`src/rtl/rob_interface.sv`:
```
// Registered ROB-to-RS dispatch FIFO with optional broadcast snoop of pending operands/flags.
// Build option: define ROB_IF_SNOOP_EN to fill waiting operands from the ROB broadcast bus.
module rob_interface #(
   parameter int DEPTH        = 2,
   parameter int GPR_SIZE     = 64,
   parameter int ROB_IDX_SIZE = 4,
   parameter int FU_OP_W      = 5
) (
   input  logic                    in_clk,
   input  logic                    in_rst,
   input  logic                    in_valid,
   output logic                    in_ready,
   input  logic                    in_fu_id,
   input  logic [FU_OP_W-1:0]      in_fu_op,
   input  logic                    in_val_a_valid,
   input  logic                    in_val_b_valid,
   input  logic [GPR_SIZE-1:0]     in_val_a_value,
   input  logic [GPR_SIZE-1:0]     in_val_b_value,
   input  logic [ROB_IDX_SIZE-1:0] in_val_a_rob_index,
   input  logic [ROB_IDX_SIZE-1:0] in_val_b_rob_index,
   input  logic [ROB_IDX_SIZE-1:0] in_dst_rob_index,
   input  logic                    in_set_nzcv,
   input  logic                    in_uses_nzcv,
   input  logic                    in_nzcv_valid,
   input  logic [3:0]              in_nzcv,
   input  logic [ROB_IDX_SIZE-1:0] in_nzcv_rob_index,
   input  logic [3:0]              in_cond_codes,
   input  logic                    in_bc_done,
   input  logic [ROB_IDX_SIZE-1:0] in_bc_index,
   input  logic [GPR_SIZE-1:0]     in_bc_value,
   input  logic                    in_bc_set_nzcv,
   input  logic [3:0]              in_bc_nzcv,
   input  logic                    in_mispred,
   input  logic                    in_rs_ready,
   output logic                    out_valid,
   output logic                    out_fu_id,
   output logic [FU_OP_W-1:0]      out_fu_op,
   output logic                    out_val_a_valid,
   output logic                    out_val_b_valid,
   output logic [GPR_SIZE-1:0]     out_val_a_value,
   output logic [GPR_SIZE-1:0]     out_val_b_value,
   output logic [ROB_IDX_SIZE-1:0] out_val_a_rob_index,
   output logic [ROB_IDX_SIZE-1:0] out_val_b_rob_index,
   output logic [ROB_IDX_SIZE-1:0] out_dst_rob_index,
   output logic                    out_set_nzcv,
   output logic                    out_uses_nzcv,
   output logic                    out_nzcv_valid,
   output logic [3:0]              out_nzcv,
   output logic [ROB_IDX_SIZE-1:0] out_nzcv_rob_index,
   output logic [3:0]              out_cond_codes
);

   localparam int PW = $clog2(DEPTH);
   localparam int CW = PW + 1;
   localparam logic [CW-1:0] FULL = CW'(DEPTH);

   typedef struct packed {
      logic                    fu_id;
      logic [FU_OP_W-1:0]      fu_op;
      logic                    val_a_valid;
      logic [GPR_SIZE-1:0]     val_a_value;
      logic [ROB_IDX_SIZE-1:0] val_a_rob_index;
      logic                    val_b_valid;
      logic [GPR_SIZE-1:0]     val_b_value;
      logic [ROB_IDX_SIZE-1:0] val_b_rob_index;
      logic [ROB_IDX_SIZE-1:0] dst_rob_index;
      logic                    set_nzcv;
      logic                    uses_nzcv;
      logic                    nzcv_valid;
      logic [3:0]              nzcv;
      logic [ROB_IDX_SIZE-1:0] nzcv_rob_index;
      logic [3:0]              cond_codes;
   } entry_t;

   entry_t          mem [DEPTH];
   entry_t          in_entry;
   entry_t          head_entry;
   logic [PW-1:0]   head;
   logic [PW-1:0]   tail;
   logic [CW-1:0]   count;
   logic            do_enq;
   logic            do_deq;

   // Handshake: a transfer happens on a posedge where valid and ready are both high;
   // ready depends only on registered state, so it never looks at the other side's valid.
   assign in_ready  = (count < FULL);
   assign out_valid = (count != '0);
   assign do_enq    = in_valid & in_ready;
   assign do_deq    = out_valid & in_rs_ready;

   assign in_entry = '{
      fu_id:           in_fu_id,
      fu_op:           in_fu_op,
      val_a_valid:     in_val_a_valid,
      val_a_value:     in_val_a_value,
      val_a_rob_index: in_val_a_rob_index,
      val_b_valid:     in_val_b_valid,
      val_b_value:     in_val_b_value,
      val_b_rob_index: in_val_b_rob_index,
      dst_rob_index:   in_dst_rob_index,
      set_nzcv:        in_set_nzcv,
      uses_nzcv:       in_uses_nzcv,
      nzcv_valid:      in_nzcv_valid,
      nzcv:            in_nzcv,
      nzcv_rob_index:  in_nzcv_rob_index,
      cond_codes:      in_cond_codes
   };

`ifdef ROB_IF_SNOOP_EN
   // Only fields still waiting on a tag are filled; resolved ones are left alone.
   function automatic entry_t snoop(input entry_t e);
      entry_t r;
      r = e;
      if (in_bc_done) begin
         if (!e.val_a_valid && e.val_a_rob_index == in_bc_index) begin
            r.val_a_value = in_bc_value;
            r.val_a_valid = 1'b1;
         end
         if (!e.val_b_valid && e.val_b_rob_index == in_bc_index) begin
            r.val_b_value = in_bc_value;
            r.val_b_valid = 1'b1;
         end
         if (in_bc_set_nzcv && e.uses_nzcv && !e.nzcv_valid &&
             e.nzcv_rob_index == in_bc_index) begin
            r.nzcv       = in_bc_nzcv;
            r.nzcv_valid = 1'b1;
         end
      end
      return r;
   endfunction
`else
   logic unused_bc;
   assign unused_bc = ^{in_bc_done, in_bc_index, in_bc_value, in_bc_set_nzcv, in_bc_nzcv};

   function automatic entry_t snoop(input entry_t e);
      return e;
   endfunction
`endif

   always_ff @(posedge in_clk or negedge in_rst) begin
      if (!in_rst) begin
         head  <= '0;
         tail  <= '0;
         count <= '0;
         for (int i = 0; i < DEPTH; i++) mem[i] <= '0;
      end else if (in_mispred) begin
         // Flush wins over any transfer offered in the same cycle.
         head  <= '0;
         tail  <= '0;
         count <= '0;
      end else begin
         for (int i = 0; i < DEPTH; i++) mem[i] <= snoop(mem[i]);
         if (do_enq) begin
            mem[tail] <= snoop(in_entry);
            tail      <= tail + PW'(1);
         end
         if (do_deq) head <= head + PW'(1);
         case ({do_enq, do_deq})
            2'b10:   count <= count + CW'(1);
            2'b01:   count <= count - CW'(1);
            default: count <= count;
         endcase
      end
   end

   assign head_entry          = mem[head];
   assign out_fu_id           = head_entry.fu_id;
   assign out_fu_op           = head_entry.fu_op;
   assign out_val_a_valid     = head_entry.val_a_valid;
   assign out_val_b_valid     = head_entry.val_b_valid;
   assign out_val_a_value     = head_entry.val_a_value;
   assign out_val_b_value     = head_entry.val_b_value;
   assign out_val_a_rob_index = head_entry.val_a_rob_index;
   assign out_val_b_rob_index = head_entry.val_b_rob_index;
   assign out_dst_rob_index   = head_entry.dst_rob_index;
   assign out_set_nzcv        = head_entry.set_nzcv;
   assign out_uses_nzcv       = head_entry.uses_nzcv;
   assign out_nzcv_valid      = head_entry.nzcv_valid;
   assign out_nzcv            = head_entry.nzcv;
   assign out_nzcv_rob_index  = head_entry.nzcv_rob_index;
   assign out_cond_codes      = head_entry.cond_codes;

endmodule

```
`config.mk`:
```
export PLATFORM = ihp-sg13g2
export DESIGN_NAME = rob_interface
export DESIGN_NICKNAME = d
export VERILOG_FILES = /design/src/rtl/rob_interface.sv
export SDC_FILE = /design/constraint.sdc
export NUM_CORES = 1
export LEC_CHECK = 0
export BUFFER_PORTS_ARGS = -buffer_cell sg13g2_buf_2
export CELL_PAD_IN_SITES_DETAIL_PLACEMENT = 1
export CELL_PAD_IN_SITES_GLOBAL_PLACEMENT = 1
export CORE_MARGIN = 20
export CORE_UTILIZATION = 41
export DETAILED_ROUTE_END_ITERATION = 6
export PLACE_DENSITY_LB_ADDON = 0.05
export SLEW_MARGIN = 20
export SYNTH_ARGS = -nofsm -noshare
export SYNTH_HDL_FRONTEND = slang
export SYNTH_SLANG_ARGS = --single-unit
```
`constraint.sdc`:
```
create_clock -name in_clk -period 1.1 [get_ports in_clk]
set_clock_uncertainty 0.1 [all_clocks]
set_input_delay 0.165 -clock in_clk [delete_from_list [all_inputs] [get_ports in_clk]]
set_output_delay 0.165 -clock in_clk [all_outputs]
set_load 0.1 [all_outputs]
```
==> flow_summary.ini, run 1 <==
[layout]
nFillCells = 2772
stdcell_count = 1604
final_common_cell = dfrbpq_1
drive_above_1_share = 0.459
area_growth_syn_to_layout_pct = 69.4
n_antenna_cell = 0
ff_latch_area_sq_mm = 0.0162
layout_common_cells = dfrbpq_1 (329), mux2_1 (320), buf_16 (288), buf_2 (194), mux2_2 (170)
multi_input_area_sq_mm = 0.00937
fin_area_sq_mm = 0.0451
nNetsFinal = 1841

[worst_setup_path]
slowest_stage = dfrbpq_2
cp-startpoint = head
r2r-start = count[1]
crit_family = buffers and inverters
worst-path-stages = 6
worstSetupEndpoint = out_val_a_value[36]
critPathLaunchType = flop
crit_path_max_incr_delay_ns = 0.20
worstPathCellList = buf_8, buf_16, buf_16, buf_16, mux2_2, buf_16
path_class = flop to primary output
arrival_ns = 1.15
cp.required_ns = 0.83
reg2reg_setup_slack_ns = -0.11
rr_endpoint = mem[200]
cp_common_cell = buf_16
r2r_cells = 6
path_max_fanout = 8
end_kind = primary output
cp_num_buf_inv = 5

[timing]
worstMarginPinSlew_ns = 0.271
period_share = 1.29
setup_viol = 473
finalMaxSlewViolations = 0
rsz0062_at_grt = yes
whs_ns = 0.130
relSlewSlack = 0.892
setup_slack_ns = -0.316
fmax_mhz = 706
drv_fanout = 0
final_hold_viol_count = 0
fin_crit_ns = 1.42

[synthesis]
syn-instance-count = 895
synth-compound-area-share = 0.00143
synth_xor_area_frac = 0.00109
syn_nets = 1137
synthSimpleGateAreaFrac = 0.00402
seq_area_frac_synth = 0.607
synth_cell_types = 19
synth_mux_area_frac = 0.334
mappedNetlistArea_sq_mm = 0.0267
ys_ff_latch = 330
synth_comb_area_leader = multiplexers
ys_warn_count = 1
syn_area_per_cell_sq_um = 29.8

[route]
ant_nets = 0
routed_wl_mm = 63.6
firstDrtPassIters = 4
routedWlPerCell_microns = 39.6
vias_per_cell = 5.93
vias = 9507
drtIter0Drc = 380
route.detailed.drc = 0

[clock_tree]
cts_tree = done
clk_latency_ns = 0.32
cts_buffers = 51
clkSinkCount = 330
cts-root-buf = buf_8
cts_buffer_depth = 3
htree_levels = 3
path_clk_slew_ns = 0.03

[global_route]
grtUsageTotal = 0.0917
grt_first_pass_wirelength_mm = 90.9
antenna_found_initial = 0
grt_max_degree = 9
metal4_usage = 0.000396
busiest_layer = Metal2
metal2_usage = 0.232
grt_pass1_vias = 11200
grt_overflow = 0
use_metal3 = 0.143

[die]
dieArea_sq_mm = 0.0870
tap_cells = 0
die_h_microns = 295
row_count = 66
die_w_microns = 295
pin_count = 407
initial_core_util = 0.420
core_area_sq_mm = 0.0635

[pwr]
leakage_nw = 1690
powerDensity_mw_per_mm2 = 1130
peakVddDrop_mv = 12.9

[placement]
place.gp.congestion = 0.557
portBuffers = 332
dpl_cell_area_sq_mm = 0.0376
hpwl_mm = 44.9
dp.cells = 1338

[flow_run]
max_cap_viol_count = 0

[outcome]
violations = setup timing
outcome = complete, but fails checks

[min_path]
worstHoldPathType = input port to asynchronous set/reset pin
-- cell families (layout without fill, tap and decap cells) --
family,Yosys count,in the layout
multiplexers,490,490
flip-flops,330,330
buffers and inverters,59,768
AND/OR/NAND/NOR,10,10
AO/OA/AOI/OAI,4,4
XOR/XNOR,2,2
-- area by class of cell --
class	instances	share of cell area
Clock buffer	58	0.0539
Inverter	2	0.000281
Multi-Input combinational cell	506	0.208
Sequential cell	330	0.358
Timing Repair Buffer	708	0.380
-- layer usage --
metal	part of all wire	up-vias	wire length [microns]
Metal3	0.42	31	26900
Metal4	0.0051	0	326
Metal1	-	4944	-
Metal2	0.57	4532	36400
Metal5	0	-	0
-- worst register-to-register path, stage by stage, from the launching register on --
cell	delay, ns
dfrbpq_1	0.18
nand2b_2	0.13
nor3_2	0.16
buf_8	0.17
buf_16	0.10
buf_1	0.08
mux2_1	0.16
-- synthesized netlist by cell type (all sizes together) --
master	number	area [sq um]
mux2	490	8900
dfrbpq	330	16200
buf	57	1400
nor2	3	21.8
inv	2	10.9
nand2b	2	23.6
nor2b	2	18.1
nor3	2	32.7
o21ai	2	18.1
a21oi	1	9.07
a22oi	1	10.8
or2	1	10.9
xnor2	1	14.5
xor2	1	14.5
-- how the worst min path moves through the flow --
stage,startpoint,end,slack (ns),cells past startpoint
after floorplan,in_rst,count[0],0.16,0
after global placement,mem[258],mem[258],0.21,1
after detailed placement,mem[240],mem[240],0.21,1
after CTS,in_valid,tail,0.07,5
after global routing,in_rst,mem[263],0.11,2
final,in_rst,mem[59],0.13,2
-- through the flow --
step	power, mW	setup WS (ns)	util	setup TNS [ns]
2_1_floorplan	30.6	-0.0452	-	-6.33
3_3_place_gp	39.1	-0.0864	0.593	-16.05
3_5_place_dp	39.3	-0.273	0.593	-20.52
4_1_cts	50.7	-0.352	0.700	-67.33
5_1_grt	52.1	-0.415	0.711	-94.23
6_report	50.8	-0.316	0.711	-60.35
-- state kept, by name, summed over array words and instances, names as in the netlist --
name / cells
head: 1
tail: 1
count: 2
mem: 326
-- repair_timing --
item | 4_1_cts | 5_1_grt
pin swaps | 2 | 1
endpoints found under the hold margin | 330 | 0
setup buffers | 24 | 22
endpoints found under the setup margin | 428 | 491
resized for setup | 93 | 58
hold buffers | 166 | 0
-- power breakdown --
group	total, mW	switching [mW]	internal (mW)
clock network	10.6	3.60	7.03
logic	18.6	8.59	9.99
registers	21.6	1.15	20.4
total	50.8	13.3	37.5
Power figures use the tool's default switching activity.
==> run 2, diff against run 1 <==
Settings changed: CORE_MARGIN 20 to unset.
==> flow_summary.ini, run 2 (synthesis gave the netlist of run 1 again) <==
[global_route]
grt_overflow = 0
antenna_found_initial = 0
grt_max_degree = 9
grt_pass1_vias = 11200
grtUsageTotal = 0.0928
grt_first_pass_wirelength_mm = 90.4

[worst_setup_path]
end_kind = primary output
worstPathCellList = buf_8, buf_8, buf_16, mux2_2, buf_16
crit_path_max_incr_delay_ns = 0.20
path_max_fanout = 8
slowest_stage = dfrbpq_2
cp.required_ns = 0.83
critPathLaunchType = flop
arrival_ns = 1.13
path_class = flop to primary output

[die]
initial_core_util = 0.414
row_count = 67
pin_count = 407
core_area_sq_mm = 0.0644
die_h_microns = 290
tap_cells = 0
die_w_microns = 290
dieArea_sq_mm = 0.0841

[clock_tree]
htree_levels = 3
cts_tree = done
cts_buffer_depth = 3
clkSinkCount = 330
cts-root-buf = buf_8
clk_latency_ns = 0.32
path_clk_slew_ns = 0.03
cts_buffers = 51

[placement]
place_ws_ns = -0.167
place.gp.congestion = 0.554
hpwl_mm = 43.5
portBuffers = 332

[pwr]
internal_power_mw = 37.3
p_clk_frac = 0.210
p_sw_frac = 0.260
finalPower_mw = 50.5
leakage_nw = 1780
combinationalPowerShare = 0.364
peakVddDrop_mv = 10.7
pwr-share-seq = 0.427
powerDensity_mw_per_mm2 = 1130
power.switching_mw = 13.1

[route]
vias = 9399
vias_per_cell = 5.90
routedWlPerCell_microns = 37.6
drtIter0Drc = 282
routed_wl_mm = 59.9
firstDrtPassIters = 4
route.detailed.drc = 0
ant_nets = 0

[layout]
area_growth_syn_to_layout_pct = 67.2
regMostFlops = mem
final_common_cell = dfrbpq_1
nNetsFinal = 1831
layout_common_cells = dfrbpq_1 (329), mux2_1 (320), buf_16 (277), buf_2 (201), mux2_2 (170)
largest_reg_flops = 326
reg_top3 = mem (326), count (2)
n_antenna_cell = 0
drive_above_1_share = 0.454

[timing]
final_hold_viol_count = 0
rsz0062_at_grt = yes
setup_viol = 472
worstMarginPinSlew_ns = 0.240
drv_fanout = 0
fmax_mhz = 718
fin_crit_ns = 1.39
finalMaxSlewViolations = 0
setup_slack_ns = -0.292
relSlewSlack = 0.904
period_share = 1.27

[min_path]
worstHoldPathType = input port to flop

[outcome]
violations = setup timing
outcome = complete, but fails checks

[flow_run]
max_cap_viol_count = 0
-- run 2: cell types whose count changed in the layout (fill, tap and decap cells not counted), sizes merged --
cell,previous run,this run
buf,600,590
-- run 2: critical path: cells and delay by family, from the launching register on --
| kind | cells | cell delay [ns] |
|---|---|---|
| muxes | 1 | 0.20 |
| buffers and inverters | 4 | 0.40 |
| DFF | 1 | 0.20 |
-- run 2: path summary, 6_finish.rpt --
kind / startpoint / to / slack, ns / cells after the start
hold reg to reg: mem[207] / mem[207] / 0.21 / 1
setup / recovery: head / out_val_b_value[33] / -0.29 / 5
hold / removal: in_valid / count[1] / 0.09 / 4
setup reg to reg: count[1] / mem[144] / -0.14 / 7
max in group asynchronous: in_rst / mem[232] / 0.35 / 5
min in group asynchronous: in_rst / mem[149] / 0.14 / 2
-- run 2: through the flow --
stage	setup TNS, ns	util	std cells	hold WS [ns]	instance area (sq um)
after floorplan	-6.33	-	895	0.162	27000
after global placement	-16.09	0.582	1344	0.208	37500
after detailed placement	-21.81	0.582	1345	0.209	37500
after CTS	-64.07	0.690	1589	0.0452	44400
after global routing	-98.32	0.692	1594	0.0638	44600
final	-59.53	0.692	1594	0.0866	44600
-- run 2: power groups by stage --
stage               Sequential (mW)  Combinational, mW  Clock (mW)
global placement               21.5               17.5           0
floorplan                      21.2               9.40           0
CTS                            21.5               18.4        10.7
detailed placement             21.6               17.6           0
finish                         21.5               18.4        10.6
global route                   21.8               18.9        11.2
-- run 2: cell type report --
cell class | count | area (sq um)
Fill cell | 2883 | 19900
Timing Repair Buffer | 698 | 16600
Sequential cell | 330 | 16200
Multi-Input combinational cell | 506 | 9370
Clock buffer | 58 | 2430
Inverter | 2 | 10.9
-- run 2: layer usage --
metal | vias up | share of wire | wire (microns) | track usage
Metal5 | - | 0 | 0 | 0
Metal4 | 0 | 0.00093 | 56 | 0
Metal3 | 19 | 0.43 | 26000 | 0.145
Metal2 | 4459 | 0.56 | 33800 | 0.236
Metal1 | 4921 | - | - | -
-- run 2: what timing repair did --
item                                    4_1_cts  5_1_grt
hold buffers                                166        0
hold endpoints to repair                    332        0
pin swaps                                     3        2
resized for setup                           111        7
setup buffers                                20        5
endpoints found under the setup margin      442      491
cloned                                        0        0
